**src/rtl/axilite_s_regbank.sv**
```systemverilog
// AXI4-Lite slave register bank: NUM_REGS x 32-bit registers behind independent write and read FSMs.
// Define AXIL_S_DECERR_EN to answer out-of-range addresses with DECERR instead of aliasing them.
module axilite_s_regbank #(
  parameter int ADDR_W   = 32,
  parameter int NUM_REGS = 16
) (
  input  logic              s_axi_aclk,
  input  logic              s_axi_aresetn,
  input  logic              s_axi_awvalid,
  output logic              s_axi_awready,
  input  logic [ADDR_W-1:0] s_axi_awaddr,
  input  logic              s_axi_wvalid,
  output logic              s_axi_wready,
  input  logic [31:0]       s_axi_wdata,
  input  logic [3:0]        s_axi_wstrb,
  output logic              s_axi_bvalid,
  input  logic              s_axi_bready,
  output logic [1:0]        s_axi_bresp,
  input  logic              s_axi_arvalid,
  output logic              s_axi_arready,
  input  logic [ADDR_W-1:0] s_axi_araddr,
  output logic              s_axi_rvalid,
  input  logic              s_axi_rready,
  output logic [31:0]       s_axi_rdata,
  output logic [1:0]        s_axi_rresp
);

  localparam int         IDX_W       = $clog2(NUM_REGS);
  localparam logic [1:0] RESP_OKAY   = 2'b00;
  localparam logic [1:0] RESP_DECERR = 2'b11;

  typedef enum logic [1:0] {WIDLE, WAIT_W, WAIT_AW, WRESP} wstate_e;
  typedef enum logic       {RIDLE, RDATA} rstate_e;

  logic [31:0] regs [NUM_REGS];

  // Address decode
  logic [IDX_W-1:0] aw_idx, ar_idx;
  logic             aw_err, ar_err;
  logic             unused_addr_bits;

  assign aw_idx = s_axi_awaddr[IDX_W+1:2];
  assign ar_idx = s_axi_araddr[IDX_W+1:2];
`ifdef AXIL_S_DECERR_EN
  assign aw_err = |s_axi_awaddr[ADDR_W-1:IDX_W+2];
  assign ar_err = |s_axi_araddr[ADDR_W-1:IDX_W+2];
`else
  assign aw_err = 1'b0;
  assign ar_err = 1'b0;
`endif
  assign unused_addr_bits = ^{s_axi_awaddr[1:0], s_axi_araddr[1:0],
                              s_axi_awaddr[ADDR_W-1:IDX_W+2], s_axi_araddr[ADDR_W-1:IDX_W+2]};

  // Handshakes only count once the registered ready is high, so the first
  // cycle after reset release never accepts anything.
  logic aw_hs, w_hs, ar_hs;
  assign aw_hs = s_axi_awvalid & s_axi_awready;
  assign w_hs  = s_axi_wvalid  & s_axi_wready;
  assign ar_hs = s_axi_arvalid & s_axi_arready;

  // ---------------- write channel ----------------
  wstate_e          w_state_q, w_state_d;
  logic             awready_d, wready_d, bvalid_d;
  logic [1:0]       bresp_d;
  logic [IDX_W-1:0] aw_idx_q, aw_idx_d;
  logic             aw_err_q, aw_err_d;
  logic [31:0]      wdata_q, wdata_d;
  logic [3:0]       wstrb_q, wstrb_d;
  logic             wr_go, wr_err;
  logic [IDX_W-1:0] wr_idx;
  logic [31:0]      wr_data;
  logic [3:0]       wr_strb;

  always_comb begin
    // NOTE: every comb output gets a default first; a path that skips an assignment would infer a latch.
    w_state_d = w_state_q;
    awready_d = s_axi_awready;
    wready_d  = s_axi_wready;
    bvalid_d  = s_axi_bvalid;
    bresp_d   = s_axi_bresp;
    aw_idx_d  = aw_idx_q;
    aw_err_d  = aw_err_q;
    wdata_d   = wdata_q;
    wstrb_d   = wstrb_q;
    wr_go     = 1'b0;
    wr_idx    = aw_idx;
    wr_err    = aw_err;
    wr_data   = s_axi_wdata;
    wr_strb   = s_axi_wstrb;
    case (w_state_q)
      WIDLE: begin
        awready_d = 1'b1;
        wready_d  = 1'b1;
        if (aw_hs && w_hs) begin
          wr_go     = 1'b1;
          awready_d = 1'b0;
          wready_d  = 1'b0;
        end else if (aw_hs) begin
          aw_idx_d  = aw_idx;
          aw_err_d  = aw_err;
          awready_d = 1'b0;
          w_state_d = WAIT_W;
        end else if (w_hs) begin
          wdata_d   = s_axi_wdata;
          wstrb_d   = s_axi_wstrb;
          wready_d  = 1'b0;
          w_state_d = WAIT_AW;
        end
      end
      WAIT_W: if (w_hs) begin
        wr_go    = 1'b1;
        wr_idx   = aw_idx_q;
        wr_err   = aw_err_q;
        wready_d = 1'b0;
      end
      WAIT_AW: if (aw_hs) begin
        wr_go     = 1'b1;
        wr_data   = wdata_q;
        wr_strb   = wstrb_q;
        awready_d = 1'b0;
      end
      WRESP: if (s_axi_bready) begin
        bvalid_d  = 1'b0;
        bresp_d   = RESP_OKAY;
        awready_d = 1'b1;
        wready_d  = 1'b1;
        w_state_d = WIDLE;
      end
      default: w_state_d = WIDLE;
    endcase
    if (wr_go) begin
      bvalid_d  = 1'b1;
      bresp_d   = wr_err ? RESP_DECERR : RESP_OKAY;
      w_state_d = WRESP;
    end
  end

  always_ff @(posedge s_axi_aclk or negedge s_axi_aresetn) begin
    if (!s_axi_aresetn) begin
      w_state_q     <= WIDLE;
      s_axi_awready <= 1'b0;
      s_axi_wready  <= 1'b0;
      s_axi_bvalid  <= 1'b0;
      s_axi_bresp   <= RESP_OKAY;
      aw_idx_q      <= '0;
      aw_err_q      <= 1'b0;
      wdata_q       <= '0;
      wstrb_q       <= '0;
    end else begin
      w_state_q     <= w_state_d;
      s_axi_awready <= awready_d;
      s_axi_wready  <= wready_d;
      s_axi_bvalid  <= bvalid_d;
      s_axi_bresp   <= bresp_d;
      aw_idx_q      <= aw_idx_d;
      aw_err_q      <= aw_err_d;
      wdata_q       <= wdata_d;
      wstrb_q       <= wstrb_d;
    end
  end

  // NOTE: the register file is reset explicitly because software relies on reading zeros after reset.
  always_ff @(posedge s_axi_aclk or negedge s_axi_aresetn) begin
    if (!s_axi_aresetn) begin
      for (int i = 0; i < NUM_REGS; i++) regs[i] <= '0;
    end else if (wr_go && !wr_err) begin
      for (int b = 0; b < 4; b++)
        if (wr_strb[b]) regs[wr_idx][8*b +: 8] <= wr_data[8*b +: 8];
    end
  end

  // ---------------- read channel ----------------
  rstate_e     r_state_q, r_state_d;
  logic        arready_d, rvalid_d;
  logic [31:0] rdata_d;
  logic [1:0]  rresp_d;

  // Reads sample regs before this edge's write lands, so a same-edge collision returns the old value.
  always_comb begin
    r_state_d = r_state_q;
    arready_d = s_axi_arready;
    rvalid_d  = s_axi_rvalid;
    rdata_d   = s_axi_rdata;
    rresp_d   = s_axi_rresp;
    case (r_state_q)
      RIDLE: begin
        arready_d = 1'b1;
        if (ar_hs) begin
          arready_d = 1'b0;
          rvalid_d  = 1'b1;
          rdata_d   = ar_err ? '0 : regs[ar_idx];
          rresp_d   = ar_err ? RESP_DECERR : RESP_OKAY;
          r_state_d = RDATA;
        end
      end
      RDATA: if (s_axi_rready) begin
        rvalid_d  = 1'b0;
        rdata_d   = '0;
        rresp_d   = RESP_OKAY;
        arready_d = 1'b1;
        r_state_d = RIDLE;
      end
      default: r_state_d = RIDLE;
    endcase
  end

  always_ff @(posedge s_axi_aclk or negedge s_axi_aresetn) begin
    if (!s_axi_aresetn) begin
      r_state_q     <= RIDLE;
      s_axi_arready <= 1'b0;
      s_axi_rvalid  <= 1'b0;
      s_axi_rdata   <= '0;
      s_axi_rresp   <= RESP_OKAY;
    end else begin
      r_state_q     <= r_state_d;
      s_axi_arready <= arready_d;
      s_axi_rvalid  <= rvalid_d;
      s_axi_rdata   <= rdata_d;
      s_axi_rresp   <= rresp_d;
    end
  end

endmodule

```
**config.mk**
```make
export PLATFORM = asap7
export DESIGN_NAME = axilite_s_regbank
export DESIGN_NICKNAME = d
export VERILOG_FILES = /design/src/rtl/axilite_s_regbank.sv
export SDC_FILE = /design/constraint.sdc
export NUM_CORES = 1
export LEC_CHECK = 0
export ABC_AREA = 1
export BUFFER_PORTS_ARGS = -buffer_cell BUFx2_ASAP7_75t_R
export CELL_PAD_IN_SITES_DETAIL_PLACEMENT = 1
export CELL_PAD_IN_SITES_GLOBAL_PLACEMENT = 1
export CORE_ASPECT_RATIO = 0.75
export CORE_UTILIZATION = 50
export CORNER = BC
export CTS_BUF_LIST = BUFx2_ASAP7_75t_R BUFx4_ASAP7_75t_R BUFx8_ASAP7_75t_R
export CTS_CLUSTER_DIAMETER = 40
export DETAILED_ROUTE_END_ITERATION = 16
export PLACE_DENSITY = 0.89
export SLEW_MARGIN = 0
export SYNTH_ARGS = -nofsm -noshare
export SYNTH_HDL_FRONTEND = slang
export SYNTH_SLANG_ARGS = --single-unit
```
**constraint.sdc**
```tcl
# times in ps, capacitances in fF
create_clock -name s_axi_aclk -period 260 [get_ports s_axi_aclk]
set_input_delay 13 -clock s_axi_aclk [delete_from_list [all_inputs] [get_ports s_axi_aclk]]
set_output_delay 13 -clock s_axi_aclk [all_outputs]
set_load 3 [all_outputs]
```
==> flow_summary.json, run 1 <==
{
  "status": "finished, violations left",
  "violations": "negative setup slack",
  "critical_path_peak_fanout": 12,
  "syn-mean-instance-area_sq_um": 0.1412,
  "dp.cells": 5228,
  "worst_slew_margin_rel": 0.3414,
  "final-instance-count-excl-fill": 5700,
  "route.detailed.vias_per_inst": 8.349,
  "finish.net_count": 5481,
  "drt_first_iter_violations": 997,
  "fp.dieW_microns": 42.23,
  "holdCritPathClass": "in2reg",
  "synth_top_area_share": 0.3698,
  "ant_nets": 0,
  "total_leakage_power_nw": 389.5,
  "timing_worst_setup_path_type": "reg2reg",
  "worstPathArrival_ps": 347,
  "grt_max_degree": 80,
  "grt_pass1_vias": 41630,
  "clock_tree.buffer_depth": 3,
  "floorplan.io_pins": 148,
  "grt_first_pass_wirelength_microns": 26480,
  "finalWorstPathRequiredPeriod_ps": 286.1,
  "gpl.final_weighted_congestion": 0.5871,
  "final_cell_mix": "OAI21x1_ASAP7_75t_R, NAND2x1_ASAP7_75t_R, DFFASRHQNx1_ASAP7_75t_R, TIEHIx1_ASAP7_75t_R, INVx1_ASAP7_75t_R",
  "syn_area_sq_um": 606.8,
  "final.setup.worst_slack_ps": -26.08,
  "postLayoutCoreUtil": 0.5887,
  "largest_stage_delay_worst_path_ps": 52,
  "totalPowerFinal_mw": 16.99,
  "rsz0062_at_grt": "true",
  "synthesis.instances": 4296,
  "cts_root_buffer": "BUFx8_ASAP7_75t_R",
  "gr-max-usage-layer": "M2",
  "cts.clk_slew.worst_paths_ps": 13,
  "floorplan.core_area_sq_um": 1204,
  "layout_commonest_cell": "OAI21x1_ASAP7_75t_R",
  "post_synth_main_area_contributors": "DFFASRHQNx1_ASAP7_75t_R, OAI21x1_ASAP7_75t_R, NAND3x1_ASAP7_75t_R",
  "clock_skew_after_layout_ps": 7.747,
  "area_growth_syn_to_layout_pct": 16.81,
  "seq_area_frac_synth": 0.3698,
  "tritoncts": "done",
  "crit_path_end_kind": "flop",
  "cts_buffers": 70,
  "num_rows": 111,
  "worstSkewPairLatency_ps": 77,
  "final.hold.worst_slack_ps": 9.768,
  "cp_slowest_cell": "DFFASRHQNx1_ASAP7_75t_R",
  "report.final.slew_viol_count": 0,
  "finalCritPeriodShare": 1.100,
  "drt-wirelength-per-cell_microns": 3.755,
  "yosysWarningCount": 1,
  "groute.layer.m4.usage": 0.06440,
  "library_cells_used_by_synthesis": 31,
  "synth_largest_area_cell": "DFFASRHQNx1_ASAP7_75t_R",
  "final.setup.tns_ps": -7500,
  "detail_route.wirelength_microns": 21410,
  "initial_core_utilization": 0.5040,
  "track_usage": 0.1592,
  "vias": 47590,
  "detailedRoute.firstPassIterationCount": 4,
  "grt-ovfl-total": 0,
  "cp-start-kind": "flop",
  "fp.dieArea_sq_um": 1358,
  "critPathRequiredTime_ps": 321,
  "post-dp-hpwl_microns": 11210,
  "worst_margin_slew_ps": 210.8,
  "max_cap_violations": 0,
  "worst_ir_drop_vdd_v": 0.007755,
  "ys_seq_elements": 592,
  "fp.dieH_microns": 32.17,
  "groute.layer.m3.usage": 0.3361,
  "grt_use_m2": 0.3488,
  "ctsHtreeMaxLevel": 3,
  "n_antenna_cell": 0,
  "power-per-cell-area_nw_per_um2": 23970,
  "critical_path.top_delay_family": "simple AND/OR/NAND/NOR gates",
  "clock_sink_count": 592,
  "drc": 0,
  "io_buffers": 87,
  "share_of_cells_above_drive_strength_1": 0.2149,
  "timing.final.setup_violations": 512,
  "fmax_mhz": 3496,
  "report.final.hold_viol_count": 0,
  "cp_cell_sequence": "BUFx3, INVx5, NAND2x1, OAI21x1, NAND2x2, NOR2x2, NAND2x2, BUFx6f, BUFx12f, OAI21x1, NAND2x1",
  "crit_buf_inv": 4
}
## metal layers
metal / routed length (microns) / up-vias
M6: 50 / 6
M1: - / 15230
M5: 977 / 25
M4: 3661 / 707
M7: 10 / -
M3: 10900 / 4946
M2: 5802 / 26680
## where the power goes
part	switching, mW	internal [mW]	leakage, nW
combinational	5.62	3.13	311
sequential	0.743	4.37	63.1
clock	1.42	1.71	15.3
## sequential cells by signal (all words and copies together), names as in the netlist
register	flops
s_axi_wready	1
w_state_q	2
r_state_q	1
s_axi_arready	1
s_axi_awready	1
wstrb_q	4
aw_idx_q	4
s_axi_rdata	32
s_axi_bvalid	1
wdata_q	32
regs	512
s_axi_rvalid	1
## kinds of logic (layout without fill, tap and decap cells)
logic type             count (synthesis)  in the layout  synth area share
other                                  2            596         0.0001442
buffers and inverters                979           1509            0.1213
and+or+nand+nor                     1533           1535            0.2905
DFF                                  592            592            0.3698
AOI/OAI and AO/OA                   1190           1190            0.2182
## path summary, 6_finish.rpt
kind | from | endpoint | slack (ps) | cells after the start
worst max-delay path | w_state_q[0] | regs[451] | -26 | 11
worst min-delay path | s_axi_araddr[4] | s_axi_rdata[20] | 10 | 7
worst max register to register | w_state_q[0] | regs[451] | -26 | 11
worst min register to register | regs[213] | regs[213] | 45 | 3
max in group asynchronous | s_axi_aresetn | wdata_q[25] | 91 | 8
min in group asynchronous | s_axi_aresetn | s_axi_arready | 11 | 6
## cells in the mapped netlist
cell                     number
OAI21x1_ASAP7_75t_R         753
NAND2x1_ASAP7_75t_R         623
DFFASRHQNx1_ASAP7_75t_R     592
INVx1_ASAP7_75t_R           568
NAND3x1_ASAP7_75t_R         507
AO21x1_ASAP7_75t_R          266
NOR2x1_ASAP7_75t_R          265
BUFx2_ASAP7_75t_R           157
AOI21x1_ASAP7_75t_R         100
BUFx3_ASAP7_75t_R            97
BUFx6f_ASAP7_75t_R           79
AND2x2_ASAP7_75t_R           65
BUFx12f_ASAP7_75t_R          58
OA21x2_ASAP7_75t_R           38
AOI211x1_ASAP7_75t_R         32
NAND2x2_ASAP7_75t_R          30
NOR2x2_ASAP7_75t_R           28
NAND3x2_ASAP7_75t_R           9
BUFx4f_ASAP7_75t_R            6
BUFx4_ASAP7_75t_R             5
BUFx5_ASAP7_75t_R             4
OR2x2_ASAP7_75t_R             4
INVx2_ASAP7_75t_R             2
AND3x1_ASAP7_75t_R            1
AO221x1_ASAP7_75t_R           1
INVx3_ASAP7_75t_R             1
INVx4_ASAP7_75t_R             1
INVx8_ASAP7_75t_R             1
OR4x1_ASAP7_75t_R             1
TIEHIx1_ASAP7_75t_R           1
TIELOx1_ASAP7_75t_R           1
## per-stage QoR
stage,instance area [sq um],setup WS (ps)
2_1_floorplan,632.8,14.13
3_3_place_gp,645.6,0.2194
3_5_place_dp,645.6,-5.614
4_1_cts,684.3,-4.203
5_1_grt,708.8,-29.11
6_report,708.8,-26.08
## tightest hold or removal path, delay by kind of cell
family	cells	cell delay, ps
buffers and inverters	2	33
AOI/OAI and AO/OA	3	25
and+or+nand+nor	2	13
## repair_timing
item	CTS	global route
gates cloned	2	33
hold buffers	228	0
setup buffers	12	78
hold endpoints to repair	423	0
resized for setup	44	212
pin swaps	42	206
setup endpoints to repair	248	512
## final cells by class
class | instances | area [sq um]
sequential | 592 | 224.4
multi-input combinational | 2725 | 313.1
inverter | 573 | 25.54
clock inverter | 9 | 0.6124
fill | 8126 | 495.3
tie | 596 | 26.07
tap | 278 | 8.106
timing repair buffer | 816 | 93.38
clock buffer | 111 | 17.58
(Power assumes the default switching activity.)
==> run 2: changes to the inputs <==
--- a/config.mk
+++ b/config.mk
@@ -9,6 +9,6 @@
 export BUFFER_PORTS_ARGS = -buffer_cell BUFx2_ASAP7_75t_R
-export CELL_PAD_IN_SITES_DETAIL_PLACEMENT = 1
-export CELL_PAD_IN_SITES_GLOBAL_PLACEMENT = 1
+export CELL_PAD_IN_SITES_DETAIL_PLACEMENT = 0
+export CELL_PAD_IN_SITES_GLOBAL_PLACEMENT = 2
 export CORE_ASPECT_RATIO = 0.75
-export CORE_UTILIZATION = 50
+export CORE_UTILIZATION = 45
 export CORNER = BC
@@ -17,3 +17,3 @@
 export DETAILED_ROUTE_END_ITERATION = 16
-export PLACE_DENSITY = 0.89
+export PLACE_DENSITY_LB_ADDON = 0.1
 export SLEW_MARGIN = 0
--- a/constraint.sdc
+++ b/constraint.sdc
@@ -4,2 +4,2 @@
 set_output_delay 13 -clock s_axi_aclk [all_outputs]
-set_load 3 [all_outputs]
+set_load 10 [all_outputs]
==> run 2 against run 1 <==
  * The flow still finishes with violations (negative setup slack)
  * Non-clock buffer count rose by 41
  * Total power decreased by 2.9%
  * Setup slack improved by 19 ps
  * Final area is essentially flat
  * Register-to-register slack better by 19 ps
  * Largest power group unchanged
==> flow_summary.json, run 2 (synthesis results as in run 1) <==
{
  "top_regs": "regs: 512 flops, s_axi_rdata: 32 flops, wdata_q: 32 flops",
  "crit_path_end_kind": "flop",
  "io_buffers": 87,
  "number_of_flip_flops_under_the_largest_register_name": 512,
  "finalWorstPathRequiredPeriod_ps": 266.7,
  "tritoncts": "done",
  "timing.final.setup_violations": 133,
  "pre_cts_worst_setup_slack_ps": -8.392,
  "cp_cell_sequence": "INVx3, NAND2x2, BUFx3, OAI21x1, OAI21x1, BUFx6f, NAND2x2, BUFx3, NOR2x2, BUFx12f, BUFx6f, NAND3x2, NAND2x1",
  "final_area_sq_um": 708.8,
  "r2r_setup_slack_ps": -7,
  "fp.dieArea_sq_um": 1501,
  "floorplan.core_area_sq_um": 1337,
  "cts.clk_slew.worst_paths_ps": 12,
  "largest_stage_delay_worst_path_ps": 53,
  "clock_sink_count": 592,
  "rsz0062_at_grt": "true",
  "fp.dieH_microns": 33.80,
  "finalCritPeriodShare": 1.026,
  "max_cap_violations": 0,
  "largest-register": "regs",
  "postLayoutCoreUtil": 0.5300,
  "drc": 0,
  "dp.cells": 5289,
  "grt_first_pass_wirelength_microns": 24070,
  "cts_root_buffer": "BUFx8_ASAP7_75t_R",
  "final-instance-count-excl-fill": 5763,
  "critical_path.endpoint": "regs[148]",
  "critical_path.reg2reg.startpoint": "s_axi_wready",
  "storage_cell_area_sq_um": 224.4,
  "critical_path.top_delay_family": "buffers and inverters",
  "worstSkewPairLatency_ps": 75,
  "cp-start-kind": "flop",
  "post-dp-hpwl_microns": 11340,
  "layout_commonest_cell": "OAI21x1_ASAP7_75t_R",
  "worst_ir_drop_vdd_v": 0.009020,
  "fp.dieW_microns": 44.40,
  "fmax_mhz": 3750,
  "ant_nets": 0,
  "timing_worst_setup_path_type": "reg2reg",
  "fillers": 7234,
  "floorplan.io_pins": 148,
  "grt-ovfl-total": 0,
  "critPathRequiredTime_ps": 328,
  "worst_slew_margin_rel": 0.3778,
  "crit_buf_inv": 6,
  "track_usage": 0.1336,
  "drt-wirelength-per-cell_microns": 2.982,
  "status": "finished, violations left",
  "share_of_cells_above_drive_strength_1": 0.2218,
  "multiInputGateArea_sq_um": 312.9,
  "r2r_end": "regs[148]",
  "report.final.slew_viol_count": 0,
  "vias": 43430,
  "cp_slowest_cell": "DFFASRHQNx1_ASAP7_75t_R",
  "critical_path_peak_fanout": 9,
  "num_rows": 117,
  "worstPathArrival_ps": 334,
  "totalPowerFinal_mw": 16.50,
  "worst_margin_slew_ps": 199.1,
  "area_growth_syn_to_layout_pct": 16.81,
  "total_leakage_power_nw": 384.2,
  "violations": "negative setup slack",
  "grt_max_degree": 68,
  "final.setup.tns_ps": -289.0,
  "report.final.hold_viol_count": 0,
  "route.detailed.vias_per_inst": 7.536,
  "ctsHtreeMaxLevel": 3,
  "cts_buffers": 74,
  "clock_skew_after_layout_ps": 5.214,
  "clock_tree.buffer_depth": 3,
  "ff2ff_path_depth": 13,
  "grt_pass1_vias": 36360,
  "placement.cell_area_sq_um": 650.6,
  "power-per-cell-area_nw_per_um2": 23270,
  "holdCritPathClass": "in2async",
  "detailedRoute.firstPassIterationCount": 7,
  "final.hold.worst_slack_ps": 9.588,
  "initial_core_utilization": 0.4537,
  "detail_route.wirelength_microns": 17190,
  "worstSetupPathDepth": 13,
  "n_antenna_cell": 0,
  "gpl.final_weighted_congestion": 0.5826,
  "critPathLaunch": "s_axi_wready",
  "drt_first_iter_violations": 742,
  "final_cell_mix": "OAI21x1_ASAP7_75t_R, NAND2x1_ASAP7_75t_R, DFFASRHQNx1_ASAP7_75t_R, TIEHIx1_ASAP7_75t_R, INVx1_ASAP7_75t_R",
  "finish.net_count": 5527,
  "final.setup.worst_slack_ps": -6.683
}
==> run 2: changes by cell type in the layout (fill, tap and decap cells not counted), sizes merged <==
cell   delta
NAND2     +1
INV       -6
BUF      +53
==> run 2: cell type report <==
type | instances | area share
multi-input combinational | 2726 | 0.4414
sequential | 592 | 0.3166
timing repair buffer | 857 | 0.1307
tie | 596 | 0.03678
inverter | 573 | 0.03598
clock buffer | 123 | 0.02619
tap | 293 | 0.01205
clock inverter | 3 | 0.0002880
==> run 2: routing by layer <==
metal / global-route usage / vias to the layer above / wire length [microns]
M1: - / 15320 / -
M2: 0.3530 / 25440 / 7179
M3: 0.2558 / 2490 / 8038
M4: 0.03433 / 180 / 1727
M5: 0.01395 / 0 / 240
M6: 0 / 0 / 0
M7: 0 / - / 0
==> run 2: tightest hold or removal path, delay by kind of cell <==
family / cells / cell delay, ps
buffers and inverters: 5 / 74
==> run 2: power by group <==
part / switching, mW / internal (mW)
Clock: 1.33 / 1.77
Sequential: 0.605 / 4.38
Combinational: 5.40 / 3.02
==> run 2: how the worst min path moves through the flow <==
stage / cells after the start / slack (ps) / to / startpoint
floorplan: 0 / -4 / aw_idx_q[0] / s_axi_aresetn
global placement: 1 / 22 / regs[472] / s_axi_aresetn
detailed placement: 1 / 23 / regs[472] / s_axi_aresetn
CTS: 5 / 0.2 / regs[50] / s_axi_aresetn
global route: 6 / 5 / s_axi_rdata[29] / s_axi_araddr[5]
finish: 5 / 10 / regs[50] / s_axi_aresetn
==> run 2: timing repair <==
| action | in CTS | in global routing |
|---|---|---|
| setup buffers | 9 | 92 |
| endpoints found under the hold margin | 645 | 0 |
| endpoints found under the setup margin | 450 | 488 |
| pin swaps | 6 | 112 |
| hold buffers | 230 | 0 |
| cloned | 1 | 17 |
| gates resized for setup | 15 | 198 |
==> run 3: changes to the inputs <==
- CORE_UTILIZATION: 45 -> 40
- clock period: 260 -> 240 ps (I/O delays scaled with it)
==> run 3 against run 2 <==
  * Via count up 3.6%
  * Combinational power rose by 27%
  * Largest power group unchanged
  * Clock-buffer cell count rose by 3
  * The flow still finishes with violations (negative setup slack)
  * Critical path depth shrank 1
  * Clock power increased by 8.7%
  * First-iteration DRC count decreased by 2.7%
==> flow_summary.json, run 3 (synthesis results as in run 1) <==
{
  "fp.dieH_microns": 35.73,
  "critical_path.reg2reg.startpoint": "w_state_q[0]",
  "clock_sink_count": 592,
  "top_regs": "regs: 512 flops, s_axi_rdata: 32 flops, wdata_q: 32 flops",
  "clock_tree.buffer_depth": 3,
  "ff2ff_path_depth": 12,
  "rsz0062_at_grt": "true",
  "floorplan.core_area_sq_um": 1504,
  "cts.clk_slew.worst_paths_ps": 12,
  "worst_slew_margin_rel": 0.2102,
  "floorplan.io_pins": 148,
  "switching_share": 0.4402,
  "violations": "negative setup slack",
  "detailedRoute.firstPassIterationCount": 5,
  "final.setup.tns_ps": -11836,
  "final.setup.worst_slack_ps": -32.49,
  "timing.final.setup_violations": 512,
  "detail_route.wirelength_microns": 18690,
  "status": "finished, violations left",
  "max_cap_violations": 0,
  "timing_worst_setup_path_type": "reg2reg",
  "grt-ovfl-total": 0,
  "report.final.hold_viol_count": 0,
  "io_buffers": 87,
  "cp_slowest_cell": "DFFASRHQNx1_ASAP7_75t_R",
  "p_seq_frac": 0.278,
  "num_rows": 124,
  "worstPathArrival_ps": 332,
  "total_leakage_power_nw": 469.2,
  "layout_commonest_cell": "OAI21x1_ASAP7_75t_R",
  "largest_stage_delay_worst_path_ps": 53,
  "fp.dieArea_sq_um": 1678,
  "initial_core_utilization": 0.4034,
  "clock_skew_after_layout_ps": 4.618,
  "gpl.final_weighted_congestion": 0.5773,
  "placement.cell_area_sq_um": 670.0,
  "drt-wirelength-per-cell_microns": 3.101,
  "post-dp-hpwl_microns": 12400,
  "power.internal_mw": 10.89,
  "ant_nets": 0,
  "n_antenna_cell": 0,
  "postLayoutCoreUtil": 0.5136,
  "cts_buffers": 75,
  "drt_first_iter_violations": 722,
  "critPathLaunch": "w_state_q[0]",
  "track_usage": 0.1298,
  "critical_path_peak_fanout": 5,
  "holdCritPathClass": "in2reg",
  "dp.cells": 5424,
  "finalCritPeriodShare": 1.135,
  "cp_cell_sequence": "BUFx3, NOR2x2, NAND2x2, OAI21x1, BUFx3, NAND2x2, BUFx3, NOR2x2, BUFx6f, BUFx12f, NAND3x1, NAND2x1",
  "report.final.slew_viol_count": 0,
  "finish.net_count": 5772,
  "critical_path.most_common_cell": "BUFx3_ASAP7_75t_R",
  "fp.dieW_microns": 46.97,
  "final_area_sq_um": 772.6,
  "hold_path.startpoint": "s_axi_wdata[0]",
  "cp-start-kind": "flop",
  "route.detailed.vias_per_inst": 7.462,
  "share_of_cells_above_drive_strength_1": 0.2755,
  "number_of_flip_flops_under_the_largest_register_name": 512,
  "final_cell_mix": "OAI21x1_ASAP7_75t_R, NAND2x1_ASAP7_75t_R, DFFASRHQNx1_ASAP7_75t_R, TIEHIx1_ASAP7_75t_R, INVx1_ASAP7_75t_R",
  "grt_first_pass_wirelength_microns": 25940,
  "drc": 0,
  "worst_hold_path.num_cells": 7,
  "comb_power_share": 0.549,
  "worst_margin_slew_ps": 252.7,
  "grt_pass1_vias": 37810,
  "vias": 44980,
  "power.net_switching_mw": 8.562,
  "grt_max_degree": 54,
  "cts_root_buffer": "BUFx8_ASAP7_75t_R",
  "finalWorstPathRequiredPeriod_ps": 272.5,
  "ctsHtreeMaxLevel": 3,
  "power.clock.fraction": 0.173,
  "area_growth_syn_to_layout_pct": 27.32,
  "crit_path_end_kind": "flop",
  "totalPowerFinal_mw": 19.45,
  "tritoncts": "done",
  "worst_ir_drop_vdd_v": 0.006566,
  "worstSkewPairLatency_ps": 76,
  "largest-register": "regs",
  "critPathRequiredTime_ps": 300,
  "fmax_mhz": 3670,
  "final-instance-count-excl-fill": 6028,
  "power-per-cell-area_nw_per_um2": 25180
}
## run 3: final timing paths
check                        endpoint  slack (ps)
hold reg to reg             regs[204]          44
min in group asynchronous   regs[476]          23
hold / removal             wdata_q[0]          11
max in group asynchronous   regs[135]          50
setup reg to reg            regs[139]         -32
setup / recovery            regs[139]         -32
## run 3: timing repair
item	CTS	global route
gates resized for setup	268	346
pin swaps	186	297
hold buffers	243	0
endpoints found under the setup margin	512	513
gates cloned	33	24
hold endpoints to repair	671	0
setup buffers	60	128
## run 3: layout make-up
type	instances	area (sq um)
Clock buffer	126	18.68
Clock inverter	3	0.2041
Fill cell	7855	731.6
Inverter	573	25.62
Multi-Input combinational cell	2725	327.4
Sequential cell	592	224.4
Tap cell	311	9.069
Tie cell	596	26.07
Timing Repair Buffer	1101	141.0
Timing Repair inverter	1	0.1021
## run 3: routing by layer
metal	wire [microns]	GRT usage	up-vias	share of wire
M3	8434	0.2369	2436	0.45
M5	279	0.01462	2	0.015
M6	0	0	0	0
M2	8207	0.3541	26630	0.44
M1	-	-	15720	-
M4	1768	0.03281	193	0.095
M7	0	0	-	0
## run 3: per-stage QoR
step	hold WS (ps)	setup WS (ps)
4_1_cts	0.07525	-21.26
5_1_grt	3.494	-37.28
6_report	11.29	-32.49
3_5_place_dp	22.79	-26.76
2_1_floorplan	-4.904	-2.682
3_3_place_gp	23.01	-27.59
## run 3: worst max-delay path, delay by kind of cell, from the launching register on
kind	cells	cell delay (ps)
AND/OR/NAND/NOR	6	66
buffers and inverters	5	102
AO/OA/AOI/OAI	1	22
flip-flops	1	53
## run 3: power groups by stage
stage	combinational, mW	sequential [mW]	clock [mW]
4_1_cts	9.83	5.41	3.40
3_5_place_dp	8.89	5.47	0
2_1_floorplan	7.40	5.40	0
3_3_place_gp	8.88	5.46	0
5_1_grt	11.1	5.47	3.54
6_report	10.7	5.41	3.37
